This design was run with modified .lib files in place of the original ASAP7 PDK's. Gate delays, capacitances and power were changed (see the excerpt below), so these are not the results of the original ASAP7. The PDK's .lef, .gds and wire RC files are unchanged.

`config.mk`:
```
export PLATFORM = asap7
export DESIGN_NAME = ram_sync_param
export DESIGN_NICKNAME = d
export VERILOG_FILES = /design/src/rtl/ram_sync_param.sv
export SDC_FILE = /design/constraint.sdc
export NUM_CORES = 1
export LEC_CHECK = 0
export CORE_MARGIN = 1
export CORE_UTILIZATION = 65
export CORNER = TC
export CTS_CLUSTER_SIZE = 12
export DETAILED_ROUTE_END_ITERATION = 8
export DONT_BUFFER_PORTS = 1
export PLACE_DENSITY = 0.84
export SYNTH_ARGS = -nofsm -noshare
export SYNTH_HDL_FRONTEND = slang
export SYNTH_SLANG_ARGS = --single-unit
export TC_NLDM_LIB_FILES = /design/modified/asap7sc7p5t_AO_RVT_TT_nldm_211120.lib /design/modified/asap7sc7p5t_INVBUF_RVT_TT_nldm_220122.lib /design/modified/asap7sc7p5t_OA_RVT_TT_nldm_211120.lib /design/modified/asap7sc7p5t_SIMPLE_RVT_TT_nldm_211120.lib /design/modified/asap7sc7p5t_SEQ_RVT_TT_nldm_220123.lib
```
`constraint.sdc`:
```
# times in ps, capacitances in fF
create_clock -name clk -period 740 [get_ports clk]
set_input_delay 111 -clock clk [delete_from_list [all_inputs] [get_ports clk]]
set_output_delay 111 -clock clk [all_outputs]
set_load 2 [all_outputs]
```
`src/rtl/ram_sync_param.sv`:
```
// ram_sync_param: single-port synchronous RAM with registered reads and a clear/preset scrub engine
module ram_sync_param #(
  parameter int ADDR_W = 2,
  parameter int DATA_W = 16,
  parameter logic [DATA_W-1:0] INIT_VAL = '0
) (
  input  logic              clk,
  input  logic              clear,
  input  logic              preset,
  input  logic              en,
  input  logic              r_w,
  input  logic [ADDR_W-1:0] addr,
  input  logic [DATA_W-1:0] in,
  output logic [DATA_W-1:0] out,
  output logic              valid,
  output logic              busy
);
  typedef enum logic {IDLE, SCRUB} state_t;
  state_t state_q, state_d;
  logic [ADDR_W-1:0] ptr_q, ptr_d, wa;
  logic [DATA_W-1:0] fill_q, fill_d, out_q, out_d, wd;
  logic valid_q, valid_d, we;
  logic [DATA_W-1:0] mem_q [2**ADDR_W];
  always_comb begin
    state_d = state_q;
    ptr_d = ptr_q;
    fill_d = fill_q;
    out_d = out_q;
    valid_d = 1'b0;
    we = 1'b0;
    wa = addr;
    wd = in;
    if (clear || preset) begin
      state_d = SCRUB;
      ptr_d = '0;
      fill_d = clear ? INIT_VAL : '1;
      out_d = clear ? '0 : out_q;
    end else if (state_q == SCRUB) begin
      we = 1'b1;
      wa = ptr_q;
      wd = fill_q;
      ptr_d = ptr_q + 1'b1;
      state_d = (ptr_q == '1) ? IDLE : SCRUB;
    end else if (en) begin
      we = r_w;
      valid_d = ~r_w;
      out_d = r_w ? out_q : mem_q[addr];
    end
  end
  always_ff @(posedge clk) begin
    state_q <= state_d;
    ptr_q <= ptr_d;
    fill_q <= fill_d;
    out_q <= out_d;
    valid_q <= valid_d;
  end
  always_ff @(posedge clk) if (we) mem_q[wa] <= wd;
  assign out = out_q;
  assign valid = valid_q;
  assign busy = (state_q == SCRUB);
endmodule

```
`asap7_excerpts/config.mk`:
```
# Some lines of asap7/config.mk
# The design's config.mk overrides what is set with ?=.
export DONT_USE_CELLS          = *x1p*_ASAP7* *xp*_ASAP7*
export DONT_USE_CELLS          += SDF* ICG*
export IO_PLACER_H             ?= M4
export IO_PLACER_V             ?= M5
export MIN_ROUTING_LAYER       ?= M2
export MIN_CLK_ROUTING_LAYER   ?= M4
export MAX_ROUTING_LAYER       ?= M7
```
`asap7_excerpts/tech.lef`:
```
# Some lines of asap7/lef/asap7_tech_1x_201209.lef
LAYER M2
  TYPE ROUTING ;
  DIRECTION HORIZONTAL ;
  WIDTH 0.018 ;
  PITCH 0.045 0.036 ;
END M2
LAYER M3
  TYPE ROUTING ;
  DIRECTION VERTICAL ;
  PITCH 0.036 ;
  WIDTH 0.018 ;
END M3
LAYER M4
  TYPE ROUTING ;
  DIRECTION HORIZONTAL ;
  PITCH 0.048 ;
  WIDTH 0.024 ;
END M4
LAYER M5
  TYPE ROUTING ;
  DIRECTION VERTICAL ;
  PITCH 0.048 ;
  WIDTH 0.024 ;
END M5
LAYER M6
  TYPE ROUTING ;
  DIRECTION HORIZONTAL ;
  PITCH 0.064 ;
  WIDTH 0.032 ;
END M6
LAYER M7
  TYPE ROUTING ;
  DIRECTION VERTICAL ;
  PITCH 0.064 ;
  WIDTH 0.032 ;
  TYPE ROUTING ;
  DIRECTION VERTICAL ;
END M7
# Some lines of asap7/lef/asap7sc7p5t_28_R_1x_220121a.lef
SITE asap7sc7p5t
  CLASS CORE ;
  SIZE 0.054 BY 0.270 ;
END asap7sc7p5t
```
`asap7_excerpts/setRC.tcl`:
```
# Some lines of asap7/setRC.tcl
# Resistance in kohm and capacitance in fF, per um of wire. Final timing uses extracted values instead.
set_layer_rc -layer M2 -resistance 4.62311E-02 -capacitance 1.84542E-01
set_layer_rc -layer M3 -resistance 3.63251E-02 -capacitance 1.53955E-01
set_layer_rc -layer M4 -resistance 2.03083E-02 -capacitance 1.89434E-01
set_layer_rc -layer M5 -resistance 1.93005E-02 -capacitance 1.71593E-01
set_layer_rc -layer M6 -resistance 1.18619E-02 -capacitance 1.76146E-01
set_layer_rc -layer M7 -resistance 1.25311E-02 -capacitance 1.47030E-01
set_wire_rc -signal -resistance 3.23151E-02 -capacitance 1.73323E-01
set_wire_rc -clock -resistance 5.13971E-02 -capacitance 1.44549E-01
```
`asap7_excerpts/modified/cells.lib`:
```
/* Modified .lib (not the original ASAP7 values) */
/* An excerpt, not the whole library; the values are the modified ones that the flow read. It holds,
   for a selection of cell families, the type with the most total area after synthesis (run 1). It
   also covers part of the worst setup path after synthesis (run 1). Delay tables are given for some
   arcs of that path, cut to the rows and columns near its slews and loads. Of an arc's conditions,
   only those that set its delay on the path are kept. Further tables are examples, with their first
   few index points only. All files have the units and conditions of the first. Everything else is
   left out. */
/* /design/modified/asap7sc7p5t_AO_RVT_TT_nldm_211120.lib (modified) */
library (asap7sc7p5t_AO_RVT_TT_nldm_211120) {
  delay_model : table_lookup;
  capacitive_load_unit (1,ff);
  leakage_power_unit : "1pW";
  time_unit : "1ps";
  voltage_unit : "1V";
  input_threshold_pct_fall : 50;
  input_threshold_pct_rise : 50;
  nom_voltage : 0.7;
  output_threshold_pct_fall : 50;
  output_threshold_pct_rise : 50;
  slew_lower_threshold_pct_fall : 10;
  slew_lower_threshold_pct_rise : 10;
  slew_upper_threshold_pct_fall : 90;
  slew_upper_threshold_pct_rise : 90;
  lu_table_template (delay_template_7x7_x1) {
    variable_1 : input_net_transition;
    variable_2 : total_output_net_capacitance;
  }
  power_lut_template (power_template_7x7_x1) {
    variable_1 : input_transition_time;
    variable_2 : total_output_net_capacitance;
  }
  cell (AO211x2_ASAP7_75t_R) {
    area : 0.23328;
    leakage_power () {
      value : 116.414;
    }
    pin (Y) {
      direction : output;
      function : "(A1 * A2) + (B) + (C)";
      internal_power () {
        related_pin : "C";
        when : "(!A1 * !A2 * !B)";
        rise_power (power_template_7x7_x1) {
          index_1 ("5, 10");
          index_2 ("1.44, 2.88");
          values ( \
            "0.0871085, 0.091727", \
            "0.0828478, 0.0873376" \
          );
        }
      }
    }
    pin (A1) {
      direction : input;
      capacitance : 1.18509;
    }
    pin (A2) {
      direction : input;
      capacitance : 1.11663;
    }
    pin (B) {
      direction : input;
      capacitance : 1.07438;
    }
    pin (C) {
      direction : input;
      capacitance : 1.12643;
    }
  }
  cell (AOI21x1_ASAP7_75t_R) {
    area : 0.11664;
    pin (Y) {
      direction : output;
      function : "(!A1 * !B) + (!A2 * !B)";
      timing () {
        related_pin : "B";
        timing_sense : negative_unate;
        timing_type : combinational;
        when : "(A1 * !A2)";
        cell_rise (delay_template_7x7_x1) {
          index_1 ("5, 10, 20");
          index_2 ("5.76, 11.52");
          values ( \
            "34.5672, 60.2189", \
            "36.3705, 62.0527", \
            "40.0438, 65.794" \
          );
        }
      }
    }
    pin (A1) {
      direction : input;
      capacitance : 1.4574;
    }
    pin (A2) {
      direction : input;
      capacitance : 1.26191;
    }
    pin (B) {
      direction : input;
      capacitance : 1.48602;
    }
  }
}
/* /design/modified/asap7sc7p5t_INVBUF_RVT_TT_nldm_220122.lib (modified) */
library (asap7sc7p5t_INVBUF_RVT_TT_nldm_211120) {
  lu_table_template (delay_template_7x7_x1) {
    variable_1 : input_net_transition;
    variable_2 : total_output_net_capacitance;
  }
  cell (BUFx2_ASAP7_75t_R) {
    area : 0.0729;
    leakage_power () {
      value : 51.8419;
    }
    pin (Y) {
      direction : output;
      function : "A";
    }
    pin (A) {
      direction : input;
      capacitance : 0.747991;
    }
  }
  cell (BUFx6f_ASAP7_75t_R) {
    area : 0.1458;
    pin (Y) {
      direction : output;
      function : "A";
      timing () {
        related_pin : "A";
        timing_sense : positive_unate;
        timing_type : combinational;
        cell_rise (delay_template_7x7_x1) {
          index_1 ("40, 80, 160");
          index_2 ("5.76, 11.52");
          values ( \
            "27.1907, 31.4782", \
            "34.1041, 38.4662", \
            "43.3018, 47.886" \
          );
        }
        cell_fall (delay_template_7x7_x1) {
          index_1 ("5, 10, 20");
          index_2 ("5.76, 11.52");
          values ( \
            "18.1043, 21.8641", \
            "19.9362, 23.7036", \
            "23.4789, 27.2467" \
          );
        }
      }
    }
    pin (A) {
      direction : input;
      capacitance : 1.68402;
    }
  }
  cell (INVx1_ASAP7_75t_R) {
    area : 0.04374;
    leakage_power () {
      value : 21.9983;
    }
    pin (Y) {
      direction : output;
      function : "!A";
      timing () {
        related_pin : "A";
        timing_sense : negative_unate;
        timing_type : combinational;
        cell_rise (delay_template_7x7_x1) {
          index_1 ("5, 10, 20");
          index_2 ("0.72, 1.44, 2.88");
          values ( \
            "8.28858, 11.8095, 18.6906", \
            "10.4392, 13.9391, 20.7755", \
            "13.9118, 18.3223, 25.3975" \
          );
        }
      }
    }
    pin (A) {
      direction : input;
      capacitance : 0.700519;
    }
  }
}
/* /design/modified/asap7sc7p5t_OA_RVT_TT_nldm_211120.lib (modified) */
library (asap7sc7p5t_OA_RVT_TT_nldm_211120) {
  lu_table_template (delay_template_7x7_x1) {
    variable_1 : input_net_transition;
    variable_2 : total_output_net_capacitance;
  }
  power_lut_template (power_template_7x7_x1) {
    variable_1 : input_transition_time;
    variable_2 : total_output_net_capacitance;
  }
  cell (OA21x2_ASAP7_75t_R) {
    area : 0.10206;
    leakage_power () {
      value : 101.359;
    }
    pin (Y) {
      direction : output;
      function : "(A1 * B) + (A2 * B)";
      timing () {
        related_pin : "B";
        timing_sense : positive_unate;
        timing_type : combinational;
        when : "(A1 * !A2)";
        cell_fall (delay_template_7x7_x1) {
          index_1 ("10, 20, 40");
          index_2 ("1.44, 2.88");
          values ( \
            "18.8972, 21.912", \
            "22.5306, 25.5453", \
            "28.6784, 31.8078" \
          );
        }
      }
      internal_power () {
        related_pin : "B";
        when : "(!A1 * A2)";
        rise_power (power_template_7x7_x1) {
          index_1 ("5, 10, 20");
          index_2 ("1.44, 2.88");
          values ( \
            "0.102979, 0.107956", \
            "0.100784, 0.10561", \
            "0.0983028, 0.100537" \
          );
        }
      }
    }
    pin (A1) {
      direction : input;
      capacitance : 0.671168;
    }
    pin (A2) {
      direction : input;
      capacitance : 0.707718;
    }
    pin (B) {
      direction : input;
      capacitance : 0.692911;
    }
  }
}
/* /design/modified/asap7sc7p5t_SIMPLE_RVT_TT_nldm_211120.lib (modified) */
library (asap7sc7p5t_SIMPLE_RVT_TT_nldm_211120) {
  lu_table_template (delay_template_7x7_x1) {
    variable_1 : input_net_transition;
    variable_2 : total_output_net_capacitance;
  }
  cell (AND3x1_ASAP7_75t_R) {
    area : 0.08748;
    leakage_power () {
      value : 37.2812;
    }
    pin (Y) {
      direction : output;
      function : "(A * B * C)";
      timing () {
        related_pin : "A";
        timing_sense : positive_unate;
        timing_type : combinational;
        cell_rise (delay_template_7x7_x1) {
          index_1 ("5, 10, 20");
          index_2 ("0.72, 1.44, 2.88");
          values ( \
            "21.4651, 25.1719, 31.5111", \
            "22.735, 26.4881, 32.7545", \
            "25.5438, 29.189, 35.5172" \
          );
        }
      }
    }
    pin (A) {
      direction : input;
      capacitance : 0.619243;
    }
    pin (B) {
      direction : input;
      capacitance : 0.580666;
    }
    pin (C) {
      direction : input;
      capacitance : 0.579904;
    }
  }
  cell (NAND2x1_ASAP7_75t_R) {
    area : 0.08748;
    leakage_power () {
      value : 31.9324;
    }
    pin (Y) {
      direction : output;
      function : "(!A) + (!B)";
      timing () {
        related_pin : "A";
        timing_sense : negative_unate;
        timing_type : combinational;
        cell_rise (delay_template_7x7_x1) {
          index_1 ("5, 10");
          index_2 ("0.72, 1.44, 2.88");
          values ( \
            "14.3204, 18.411, 26.3895", \
            "16.6876, 20.9125, 28.8644" \
          );
        }
      }
    }
    pin (A) {
      direction : input;
      capacitance : 1.12881;
    }
    pin (B) {
      direction : input;
      capacitance : 1.12898;
    }
  }
  cell (NOR2x1_ASAP7_75t_R) {
    area : 0.08748;
    leakage_power () {
      value : 55.8027;
    }
    pin (Y) {
      direction : output;
      function : "(!A * !B)";
      timing () {
        related_pin : "A";
        timing_sense : negative_unate;
        timing_type : combinational;
        cell_rise (delay_template_7x7_x1) {
          index_1 ("5, 10");
          index_2 ("0.72, 1.44, 2.88");
          values ( \
            "9.8759, 12.8614, 18.7428", \
            "11.4759, 14.4849, 20.3969" \
          );
        }
      }
    }
    pin (A) {
      direction : input;
      capacitance : 1.49203;
    }
    pin (B) {
      direction : input;
      capacitance : 1.5156;
    }
  }
  cell (OR4x1_ASAP7_75t_R) {
    area : 0.10206;
    leakage_power () {
      value : 60.4023;
    }
    pin (Y) {
      direction : output;
      function : "(A) + (B) + (C) + (D)";
      timing () {
        related_pin : "C";
        timing_sense : positive_unate;
        timing_type : combinational;
        cell_fall (delay_template_7x7_x1) {
          index_1 ("10, 20, 40");
          index_2 ("0.72, 1.44, 2.88");
          values ( \
            "38.503, 42.7365, 49.6076", \
            "40.6054, 44.8548, 51.7072", \
            "44.6181, 48.8538, 55.6951" \
          );
        }
      }
    }
    pin (A) {
      direction : input;
      capacitance : 0.769066;
    }
    pin (B) {
      direction : input;
      capacitance : 0.711893;
    }
    pin (C) {
      direction : input;
      capacitance : 0.706632;
    }
    pin (D) {
      direction : input;
      capacitance : 0.731729;
    }
  }
  cell (XNOR2x2_ASAP7_75t_R) {
    area : 0.16038;
    leakage_power () {
      value : 101.711;
    }
    pin (Y) {
      direction : output;
      function : "(A * B) + (!A * !B)";
      timing () {
        related_pin : "A";
        timing_sense : positive_unate;
        timing_type : combinational;
        when : "B";
        cell_rise (delay_template_7x7_x1) {
          index_1 ("5, 10, 20");
          index_2 ("1.44, 2.88");
          values ( \
            "26.366, 30.8157", \
            "27.7562, 32.2053", \
            "30.463, 34.8973" \
          );
        }
      }
    }
    pin (A) {
      direction : input;
      capacitance : 1.23527;
    }
    pin (B) {
      direction : input;
      capacitance : 1.19424;
    }
  }
}
/* /design/modified/asap7sc7p5t_SEQ_RVT_TT_nldm_220123.lib (modified) */
library (asap7sc7p5t_SEQ_RVT_TT_nldm_220123) {
  lu_table_template (delay_template_7x7) {
    variable_1 : input_net_transition;
    variable_2 : total_output_net_capacitance;
  }
  power_lut_template (passive_power_template_7x1) {
    variable_1 : input_transition_time;
  }
  cell (DFFHQNx1_ASAP7_75t_R) {
    area : 0.2916;
    leakage_power () {
      value : 144.734;
    }
    pin (QN) {
      direction : output;
      function : "IQN";
      timing () {
        related_pin : "CLK";
        timing_sense : non_unate;
        timing_type : rising_edge;
        cell_rise (delay_template_7x7) {
          index_1 ("5, 10");
          index_2 ("0.72, 1.44, 2.88");
          values ( \
            "61.4201, 67.8036, 78.2003", \
            "63.6808, 70.0715, 80.4704" \
          );
        }
      }
    }
    pin (CLK) {
      direction : input;
      capacitance : 0.531704;
      internal_power () {
        when : "(!D * !QN)";
        fall_power (passive_power_template_7x1) {
          index_1 ("5, 10, 20");
          values ( \
            "0.401686, 0.399284, 0.395154" \
          );
        }
      }
    }
    pin (D) {
      direction : input;
      capacitance : 0.625881;
    }
    ff (IQN,IQNN) {
      clocked_on : "CLK";
      next_state : "!D";
    }
  }
}
```
(results with the modified .lib)
# Word-level counts from Yosys, hierarchy flattened
# Memories as Yosys holds them, arrays and structs flattened.
# Cells that the tools add are included.
# word_totals
register_bits,36
ram_bits,64
inputBits,23
output_inout_bits,18
word_cells,34
mem_count,1
# mem_list
name,words,width,rd,rd_ports_with_merged_regs,wr,line_no,rtl
mem_q,4,16,1,0,1,23,logic [DATA_W-1:0] mem_q [2**ADDR_W];
# classes
add_sub_neg,1
n_eq_ne,4
n_mux,17
bitwise_logic,2
reduce_logical,4
# op_table
op,n
2-to-1 mux 16 bit,8
2-to-1 mux 1 bit,7
2-to-1 mux 2 bit,2
"inequality test 2 x 1 -> 1 bit, second input constant",2
AND reduction 4 bit,1
OR reduction 3 bit,1
"adder 2 x 1 -> 2 bit, second input constant",1
"equality test 2 bit, second input constant",1
"inequality test 2 bit, second input constant",1
NOT 1 bit,2
nonzero test 2 bit,1
logical OR 1 bit,1

# Logic depth before layout (Yosys ltp)
# Gate-level depths: netlist (run 1).
# depth
word_depth,5
ltp_mapped,7
mapped_depth_nobuf,4

# Least setup slack after synthesis (run 1)
# No wires, ideal clock.
# synth_path
path_type,input -> register
startpoint,in clear
endpoint,mem mem_q[2][10]
setup_time_ps,23.7
arrival_ps,318.2
required_time_ps,716.3
setup_slack_ps,398.1
path_stages,7
n_path_buf,3
path_cell_list,BUFx6f -> OR4x1 -> OA21x2 -> BUFx6f -> AOI21x1 -> BUFx6f -> OA21x2
# synth_via
elab_chain_cells,4
word_cells_on_any_way,6
cone_classes,5 x mux; 1 x reduce/logical
# synth_rtl
element,line_no,rtl
from (decl),8,"input logic clear,"
logical OR 1 bit (*),33,if (clear || preset) begin
2-to-1 mux 1 bit,33,
2-to-1 mux 1 bit,57,always_ff @(posedge clk) if (we) mem_q[wa] <= wd;
2-to-1 mux 1 bit (not written as such),57,
to (decl),23,
# Every way passes the cells marked *; elsewhere a longest branch is shown, timed or not.

# Worst setup path after layout (run 1)
# layout_path
startpoint,reg state_q (netlist: busy)
endpoint,mem mem_q[2][3]
# layout_via
elab_chain_cells,4
word_cells_on_any_way,8
cone_classes,8 x mux
# layout_rtl
element,line_no,rtl
from (decl),19,"state_t state_q, state_d;"
from (signal assigned),51,state_q <= state_d;
2-to-1 mux 1 bit,38,end else if (state_q == SCRUB) begin
2-to-1 mux 1 bit,33,
2-to-1 mux 1 bit,57,
2-to-1 mux 1 bit (not written as such),57,
# Parallel ways exist; a longest one is shown, timed or not.

# Cells and area after synthesis (run 1), for the excerpt's cell types
# synth_cells_by_type
cell_type,n,area_um2
DFFHQNx1,85,24.786
OA21x2,83,8.471
AO211x2,32,7.465
INVx1,90,3.937
NAND2x1,33,2.887
BUFx2,28,2.041
AOI21x1,15,1.750
AND3x1,12,1.050
BUFx6f,7,1.021
OR4x1,3,0.306
NOR2x1,3,0.262
XNOR2x2,1,0.160
types not in the excerpt (13),106,11.052
total,498,65.187

# Slew, load and delay along the worst setup path after synthesis (run 1)
# No wires, ideal clock.
# synth_path_start
path_type,input -> register
input_arrival_ps,111.0
# synth_path_arcs
cell_type,arc,edges,input_transition_ps,load_cap_fF,cell_delay_ps
BUFx6f,A -> Y,fall -> fall,0.0,9.86,18.9
OR4x1,C -> Y,fall -> fall,15.9,2.20,47.6
OA21x2,B -> Y,fall -> fall,25.5,1.68,24.7
BUFx6f,A -> Y,fall -> fall,12.7,8.12,22.4
AOI21x1,B -> Y,fall -> rise,13.9,5.92,38.5
BUFx6f,A -> Y,rise -> rise,67.1,7.07,32.9
OA21x2,A2 -> Y,rise -> rise,16.4,0.63,22.1
# synth_capture
arrival_ps,318.2
required_time_ps,716.3
setup_slack_ps,398.1

(results with the modified .lib)
==> results.sh, run 1 <==
export IMPL_critPathRequiredTime_ps=797
export IMPL_max_slew_margin_pct=34.2
export IMPL_root_buffer="BUFx2"
export IMPL_crit_path_max_fanout=34
export IMPL_drv_cap=0
export IMPL_fp_row_count=36
export IMPL_dp_cells=531
export IMPL_area_delta_synth_final_pct=0.112
export IMPL_crit_path_end_kind="flip-flop"
export IMPL_drive_above_1_share_pct=36.7
export IMPL_drt_wl_total_mm=1.13
export IMPL_layout_nets=493
export IMPL_hold_path_class="in -> reg"
export IMPL_yosysTopAreaCellShare_pct=38.0
export IMPL_cts_tree="done"
export IMPL_final_area_um2=65.3
export IMPL_antenna_violating_nets_post_route=0
export IMPL_place_gp_congestion=0.531
export IMPL_grt_pass1_wl_mm=1.84
export IMPL_outcome="completed"
export IMPL_cts_hold_buf=0
export IMPL_avgRoutedWirePerCell_um=2.08
export IMPL_drtPass1Iterations=3
export IMPL_synthTopCellsByCount="90 x INVx1, 85 x DFFHQNx1, 83 x OA21x2"
export IMPL_ctsResizeCount=0
export IMPL_yosys_cell_count_top_type="INVx1"
export IMPL_crit_type="reg -> reg"
export IMPL_die_h_um=12.0
export IMPL_start_util_pct=67.5
export IMPL_grt_overflow_total=0
export IMPL_setup_tns_ps=0
export IMPL_rsz0062_at_grt="no"
export IMPL_fmax_mhz=1970
export IMPL_die_area_um2=144
export IMPL_top_usage_layer="M2"
export IMPL_drt_iter0_markers=64
export IMPL_start_kind="flip-flop"
export IMPL_clk_path_buf_depth=2
export IMPL_finalHoldViolations=0
export IMPL_finClkSkew_ps=8.42
export IMPL_critPathArrivalTime_ps=565
export IMPL_grtUsagem4_pct=2.82
export IMPL_use_m2_pct=21.8
export IMPL_globalRoutem3Util_pct=20.1
export IMPL_powerDensity_nw_per_um2=4580
export IMPL_core_area_um2=96.6
export IMPL_routed_via_density=7.56
export IMPL_critPathMaxStageDelay_ps=141
export IMPL_grt_max_degree=66
export IMPL_finalMaxSlewViolations=0
export IMPL_synth_ff_type="DFFHQNx1"
export IMPL_drc=0
export IMPL_worst_pin_slew_ps=211
export IMPL_ys_seq_elements=85
export IMPL_final_period_utilization_pct=68.6
export IMPL_stdcell_count=546
export IMPL_antennaDiodeCount=0
export IMPL_dp_hpwl_um=727
export IMPL_cpMostUsedCell="OA21x2"
export IMPL_worstPathCellList="NOR3x1 > OA21x2 > AOI21x1 > OA21x2"
export IMPL_port_buffers=0
export IMPL_cts_inserted_buffers=9
export IMPL_clk_pin_slew_worst_paths_ps=46
export IMPL_synth_avg_cell_area_um2=0.131
export IMPL_final_core_utilization_pct=67.6
export IMPL_cts_sinks=85
export IMPL_routed_via_count=4129
export IMPL_ys_seq_area_share_pct=38.0
export IMPL_die_w_um=12.0
export IMPL_max_vdd_ir_drop_uv=1590
export IMPL_async_flop_share_pct=0
export IMPL_synthDistinctLibCells=25
export IMPL_post_dp_cell_area_um2=63.8
export IMPL_synth_top_area_cell="DFFHQNx1"
export IMPL_cts_setup_buffers=0
export IMPL_power_mw=0.299
export IMPL_cts_max_level=3
export IMPL_grt_pass1_vias=3856
export IMPL_syn_inst=498
export IMPL_p_leak_nw=30.4
export IMPL_fin_crit_ps=508
export IMPL_clkLatencyLatePin_ps=75
export IMPL_globalRouteTotalUtil_pct=9.75
export IMPL_syn_num_nets=521
export IMPL_crit_path_top_delay_cell="DFFHQNx1"
export IMPL_setup_viol=0
export IMPL_io_pins=41
export IMPL_syn_area_um2=65.2
export IMPL_ys_warn_count=1
export IMPL_synthTopCellsByArea="DFFHQNx1 38%, OA21x2 13%, AO211x2 11%"
==> critical path: cells and delay by family, from the launching register on <==
| kind | cells | cell delay, ps |
|---|---|---|
| compound gates | 3 | 275 |
| flops | 1 | 141 |
| simple gates | 1 | 62 |
==> layout by cell type (no fill, tap or decap), types with 3 or more instances in the layout <==
cell / synthesis / final
NAND2x1: 33 / 33
OA211x2: 32 / 32
AO21x1: 36 / 36
NOR2x1: 3 / 3
AND3x1: 12 / 12
BUFx6f: 7 / 3
OAI21x1: 17 / 17
DFFHQNx1: 85 / 85
INVx3: 1 / 3
OA21x2: 83 / 83
AO211x2: 32 / 32
BUFx2: 28 / 9
BUFx3: 8 / 5
AND4x1: 3 / 3
AOI21x1: 15 / 15
INVx1: 90 / 90
OR4x1: 3 / 3
==> final timing paths <==
| path | endpoint | from | slack [ps] | cells after the start |
|---|---|---|---|---|
| worst max register to register | mem_q[2][3] | busy | 232 | 4 |
| worst min register to register | fill_q[14] | fill_q[14] | 70 | 1 |
| worst min-delay path | fill_q[14] | clear | 13 | 1 |
| worst max-delay path | mem_q[2][3] | busy | 232 | 4 |
==> flip-flops by register name, summed over array words and instances, names as in the netlist <==
name and flops:
ptr_q 2, out 16, fill_q 1, mem_q 64
valid 1, busy 1
==> metal layers <==
| metal | routed length, um | vias to the layer above |
|---|---|---|
| M7 | 0 | - |
| M6 | 0 | 0 |
| M5 | 30 | 0 |
| M4 | 112 | 32 |
| M3 | 558 | 229 |
| M2 | 433 | 2255 |
| M1 | - | 1613 |
==> cell families (layout without fill, tap and decap cells) <==
| logic type | after synthesis | after routing | share of synthesized area (%) |
|---|---|---|---|
| DFF | 85 | 85 | 38.0 |
| AOI/OAI and AO/OA | 215 | 215 | 40.7 |
| buffers and inverters | 135 | 111 | 12.1 |
| and+or+nand+nor | 61 | 61 | 8.66 |
| xor gates and xnor gates | 2 | 2 | 0.492 |
==> stage by stage <==
stage	hold slack, ps	setup WS, ps
detailed placement	72.5	245
global placement	71.8	255
floorplan	70.6	398
CTS	13.4	237
global route	9.58	221
finish	13.5	232
==> layout make-up <==
type	instances	area, um2
clock buffer	13	1.27
clock inverter	2	0.146
fill	465	31.3
inverter	91	4.01
multi-input combinational	278	32.5
sequential	85	24.8
tap	72	2.10
timing repair buffer	5	0.437
==> report_power, final <==
| group | switching (mW) | internal (mW) |
|---|---|---|
| Sequential | 0.0170 | 0.126 |
| Clock | 0.0513 | 0.0305 |
| Combinational | 0.0426 | 0.0314 |
| Total | 0.111 | 0.188 |
Power figures use the tool's default switching activity.
==> run 2: changes to the inputs <==
--- a/config.mk
+++ b/config.mk
@@ -6,12 +6,12 @@
 export NUM_CORES = 1
 export LEC_CHECK = 0
 export CORE_MARGIN = 1
-export CORE_UTILIZATION = 65
+export CORE_UTILIZATION = 63
 export CORNER = TC
 export CTS_CLUSTER_SIZE = 12
 export DETAILED_ROUTE_END_ITERATION = 8
 export DONT_BUFFER_PORTS = 1
-export PLACE_DENSITY = 0.84
+export PLACE_DENSITY = 0.81
 export SYNTH_ARGS = -nofsm -noshare
 export SYNTH_HDL_FRONTEND = slang
 export SYNTH_SLANG_ARGS = --single-unit
==> constraint.sdc (replaced) <==
# times in ps, capacitances in fF
create_clock -name clk -period 520 [get_ports clk]
set_input_delay 78 -clock clk [delete_from_list [all_inputs] [get_ports clk]]
set_output_delay 78 -clock clk [all_outputs]
set_load 2 [all_outputs]
(results with the modified .lib)
==> run 2 against run 1 <==
Final area up 0.94%. Sequential cell count unchanged. Worst hold slack worse by 0.60 ps. First-iteration DRC count increased by 38%. Final cell count is 1.6% higher. Clock skew decreased by 1.1 ps. Utilization is 2.3 points lower. Register-to-register slack worse by 170 ps. Clock power increased by 42%. Total power grew 42%. Critical endpoint is now mem_q[2][7]. Largest power group unchanged.
==> results.sh, run 2 (synthesis gave the netlist of run 1 again) <==
export IMPL_max_vdd_ir_drop_uv=2400
export IMPL_clk_path_buf_depth=2
export IMPL_grt_max_degree=66
export IMPL_p_seq_share_pct=47.9
export IMPL_max_slew_margin_pct=47.1
export IMPL_drt_wl_total_mm=1.15
export IMPL_grt_pass1_vias=3865
export IMPL_regArea_um2=24.8
export IMPL_crit_path_max_fanout=20
export IMPL_hold_ws_ps=12.9
export IMPL_p_comb_share_pct=24.9
export IMPL_core_area_um2=101
export IMPL_drt_iter0_markers=88
export IMPL_worst_pin_slew_ps=169
export IMPL_die_h_um=12.2
export IMPL_fp_row_count=37
export IMPL_cts_tree="done"
export IMPL_largest_register_ffs=64
export IMPL_antenna_violating_nets_post_route=0
export IMPL_p_switching_mw=0.155
export IMPL_finalMaxSlewViolations=0
export IMPL_grt_pass1_wl_mm=1.86
export IMPL_powerDensity_nw_per_um2=6460
export IMPL_io_pins=41
export IMPL_outcome="completed"
export IMPL_cts_setup_buffers=0
export IMPL_reg2reg_depth=5
export IMPL_cts_sinks=85
export IMPL_avgRoutedWirePerCell_um=2.06
export IMPL_setup_viol=0
export IMPL_regMostFlops="mem_q"
export IMPL_post_dp_cell_area_um2=64.2
export IMPL_clkLatencyLatePin_ps=74
export IMPL_power_mw=0.425
export IMPL_dp_hpwl_um=725
export IMPL_cts_max_level=3
export IMPL_finClkSkew_ps=7.32
export IMPL_start_kind="flip-flop"
export IMPL_hold_path_class="in -> reg"
export IMPL_most_common_layout_cells="92 x INVx1, 85 x DFFHQNx1, 83 x OA21x2"
export IMPL_p_leak_nw=30.7
export IMPL_grt_overflow_total=0
export IMPL_drc=0
export IMPL_globalRouteTotalUtil_pct=9.69
export IMPL_p_int_mw=0.271
export IMPL_multi_input_area_um2=32.5
export IMPL_root_buffer="BUFx2"
export IMPL_finalHoldViolations=0
export IMPL_mostFrequentLayoutCell="INVx1"
export IMPL_fin_crit_ps=459
export IMPL_reg2reg_slack_ps=61
export IMPL_drv_cap=0
export IMPL_power_frac_clock_pct=27.2
export IMPL_cts_inserted_buffers=9
export IMPL_critPathRequiredTime_ps=577
export IMPL_final_period_utilization_pct=88.2
export IMPL_switching_share_pct=36.4
export IMPL_drtPass1Iterations=4
export IMPL_die_w_um=12.2
export IMPL_critPathArrivalTime_ps=516
export IMPL_hold_depth=2
export IMPL_setup_tns_ps=0
export IMPL_ctsResizeCount=0
export IMPL_layout_nets=500
export IMPL_final_area_um2=65.9
export IMPL_worstSetupStartpoint="busy"
export IMPL_die_area_um2=148
export IMPL_routed_via_density=7.33
export IMPL_antennaDiodeCount=0
export IMPL_crit_path_end_kind="flip-flop"
export IMPL_start_util_pct=64.6
export IMPL_r2r_start="busy"
export IMPL_routed_via_count=4069
export IMPL_crit_type="reg -> reg"
export IMPL_rsz0062_at_grt="no"
export IMPL_place_gp_congestion=0.539
export IMPL_fmax_mhz=2180
export IMPL_clk_pin_slew_worst_paths_ps=44
export IMPL_port_buffers=0
export IMPL_cts_hold_buf=2
export IMPL_area_delta_synth_final_pct=1.05
export IMPL_fillers=542
export IMPL_drive_above_1_share_pct=37.2
export IMPL_hold_start="preset"
[run 2: cell count changes in the layout (fill, tap and decap cells not counted)]
cell	before	now
BUFx2	9	13
BUFx3	5	8
BUFx6f	3	1
BUFx8	1	3
INVx1	90	92
INVx3	3	1
[run 2: worst paths after layout]
path                  to
max          mem_q[2][7]
min             ptr_q[0]
max reg2reg  mem_q[2][7]
min reg2reg  mem_q[3][2]
[run 2: layer usage]
layer / wire length [um] / part of all wire [%] / global-route usage, %
M7: 0 / 0 / 0
M6: 0 / 0 / 0
M5: 30 / 2.6 / 3.10
M4: 103 / 9.0 / 2.30
M3: 560 / 49 / 19.3
M2: 451 / 39 / 22.7
[run 2: critical path, stage by stage, from the launching register on]
cell and delay [ps]:
DFFHQNx1 140, NOR3x1 33, BUFx3 42, OA21x2 71, AOI21x1 104, OA21x2 46
[run 2: per-stage QoR]
stage	setup slack [ps]	util, %	std cells
CTS	66.8	65.2	553
finish	61.3	65.3	555
detailed placement	73.0	63.6	536
floorplan	211	-	498
global route	49.0	65.3	555
global placement	77.6	63.6	536
[run 2: final cells by class]
| type | count | share of cell area (%) |
|---|---|---|
| multi-input cells | 278 | 49.4 |
| flip-flops and latches | 85 | 37.6 |
| inverters | 91 | 6.09 |
| well taps | 74 | 3.28 |
| clock buffers | 13 | 2.01 |
| repair buffers | 12 | 1.51 |
| clock inverters | 2 | 0.133 |
[run 2: power by group through the flow]
| stage | Clock [mW] | Combinational (mW) | Sequential, mW |
|---|---|---|---|
| 3_3_place_gp | 0 | 0.102 | 0.210 |
| 6_report | 0.116 | 0.106 | 0.204 |
| 5_1_grt | 0.122 | 0.112 | 0.206 |
| 3_5_place_dp | 0 | 0.105 | 0.210 |
| 2_1_floorplan | 0 | 0.104 | 0.208 |
| 4_1_cts | 0.117 | 0.106 | 0.204 |
==> run 3: changes to the inputs <==
--- a/config.mk
+++ b/config.mk
@@ -12,6 +12,7 @@
 export DETAILED_ROUTE_END_ITERATION = 8
 export DONT_BUFFER_PORTS = 1
 export PLACE_DENSITY = 0.81
+export RECOVER_POWER = 50
 export SYNTH_ARGS = -nofsm -noshare
 export SYNTH_HDL_FRONTEND = slang
 export SYNTH_SLANG_ARGS = --single-unit
(results with the modified .lib)
==> run 3 against run 2 <==
Sequential cell count did not move. Final area fell by 0.11%. Final cell count did not move.
==> results.sh, run 3 (synthesis gave the netlist of run 1 again) <==
export IMPL_grt_pass1_vias=3865
export IMPL_routed_via_density=7.36
export IMPL_max_slew_margin_pct=47.5
export IMPL_die_w_um=12.2
export IMPL_drt_iter0_markers=90
export IMPL_drc=0
export IMPL_grt_max_degree=66
export IMPL_wl_m3_um=563
export IMPL_p_seq_share_pct=47.9
export IMPL_routed_via_count=4085
export IMPL_clk_path_buf_depth=2
export IMPL_start_util_pct=64.6
export IMPL_setup_tns_ps=0
export IMPL_p_switching_mw=0.155
export IMPL_clk_pin_slew_worst_paths_ps=44
export IMPL_grt_overflow_total=0
export IMPL_fin_crit_ps=471
export IMPL_critPathRequiredTime_ps=580
export IMPL_avgRoutedWirePerCell_um=2.06
export IMPL_finClkSkew_ps=7.36
export IMPL_drive_above_1_share_pct=37.0
export IMPL_area_delta_synth_final_pct=0.940
export IMPL_clkLatencyLatePin_ps=74
export IMPL_crit_path_top_delay_cell="DFFHQNx1"
export IMPL_p_leak_nw=30.6
export IMPL_port_buffers=0
export IMPL_outcome="completed"
export IMPL_p_comb_share_pct=24.9
export IMPL_hold_start="preset"
export IMPL_final_period_utilization_pct=90.5
export IMPL_cts_sinks=85
export IMPL_core_area_um2=101
export IMPL_antenna_violating_nets_post_route=0
export IMPL_place_gp_congestion=0.539
export IMPL_power_mw=0.425
export IMPL_p_int_mw=0.271
export IMPL_r2r_start="busy"
export IMPL_cts_max_level=3
export IMPL_fmax_mhz=2120
export IMPL_start_kind="flip-flop"
export IMPL_grt_pass1_wl_mm=1.86
export IMPL_hold_path_class="in -> reg"
export IMPL_crit_path_max_fanout=34
export IMPL_io_pins=41
export IMPL_cts_inserted_buffers=9
export IMPL_cts_tree="done"
export IMPL_crit_path_end_kind="flip-flop"
export IMPL_hold_ws_ps=13.0
export IMPL_rsz0062_at_grt="no"
export IMPL_switching_share_pct=36.3
export IMPL_worst_pin_slew_ps=168
export IMPL_finalHoldViolations=0
export IMPL_cpMostUsedCell="OA21x2"
export IMPL_critPathMaxStageDelay_ps=140
export IMPL_worstSetupStartpoint="busy"
export IMPL_dr_wl_m4_um=105
export IMPL_globalRouteTotalUtil_pct=9.69
export IMPL_setup_viol=0
export IMPL_power_frac_clock_pct=27.2
export IMPL_mostFrequentLayoutCell="INVx1"
export IMPL_ctsResizeCount=0
export IMPL_regMostFlops="mem_q"
export IMPL_routedLengthm2_um=448
export IMPL_finalMaxSlewViolations=0
export IMPL_die_h_um=12.2
export IMPL_dp_hpwl_um=725
export IMPL_die_area_um2=148
export IMPL_most_common_layout_cells="92 x INVx1, 85 x DFFHQNx1, 83 x OA21x2"
export IMPL_max_vdd_ir_drop_uv=2400
export IMPL_root_buffer="BUFx2"
export IMPL_drv_cap=0
export IMPL_critPathArrivalTime_ps=530
export IMPL_drtPass1Iterations=4
export IMPL_powerDensity_nw_per_um2=6460
export IMPL_layout_nets=500
export IMPL_fp_row_count=37
export IMPL_crit_type="reg -> reg"
export IMPL_cts_hold_buf=2
export IMPL_worstPathCellList="NOR2x1 > OA21x2 > NAND2x1 > BUFx2 > OA21x2"
export IMPL_final_core_utilization_pct=65.2
export IMPL_largest_register_ffs=64
export IMPL_drt_wl_total_mm=1.15
export IMPL_antennaDiodeCount=0
export IMPL_cts_setup_buffers=0
## run 3: cell types whose count changed in the layout (fill, tap and decap cells not counted)
cell / delta
BUFx2: +1
BUFx3: -1
NAND2x1: +1
NAND2x2: -1
## run 3: through the flow
| stage | area (um2) | setup slack (ps) | instances |
|---|---|---|---|
| after floorplan | 65.2 | 211 | 498 |
| after global placement | 64.2 | 77.6 | 536 |
| after detailed placement | 64.2 | 73.0 | 536 |
| after CTS | 65.7 | 66.8 | 553 |
| after global routing | 65.8 | 31.5 | 555 |
| final | 65.8 | 49.4 | 555 |
## run 3: cell type report
| type | count | area [um2] |
|---|---|---|
| clock buffers | 13 | 1.33 |
| clock inverters | 2 | 0.0875 |
| fillers | 541 | 35.1 |
| inverters | 91 | 4.01 |
| multi-input cells | 278 | 32.5 |
| flip-flops and latches | 85 | 24.8 |
| well taps | 74 | 2.16 |
| repair buffers | 12 | 0.977 |
## run 3: layer usage
metal	GRT usage [%]	vias to the layer above	part of all wire [%]
M6	0	0	0
M4	2.30	31	9.2
M3	19.3	200	49
M1	-	1627	-
M7	0	-	0
M2	22.7	2227	39
M5	3.10	0	2.6
## run 3: worst max-delay path: cells and delay by family, from the launching register on
| family | cells | cell delay, ps |
|---|---|---|
| flops | 1 | 140 |
| buf+inv | 1 | 72 |
| compound gates | 2 | 124 |
| simple gates | 2 | 113 |
## run 3: final timing paths
kind | end | slack, ps | depth (start not counted)
worst max-delay path | mem_q[3][15] | 49 | 5
worst min register to register | mem_q[3][2] | 74 | 1
worst max register to register | mem_q[3][15] | 49 | 5
worst min-delay path | ptr_q[0] | 13 | 2
## run 3: power by group through the flow
stage	Clock (mW)	Sequential, mW	Combinational, mW
6_report	0.116	0.204	0.106
5_1_grt	0.122	0.206	0.112
4_1_cts	0.117	0.204	0.106
2_1_floorplan	0	0.208	0.104
3_5_place_dp	0	0.210	0.105
3_3_place_gp	0	0.210	0.102
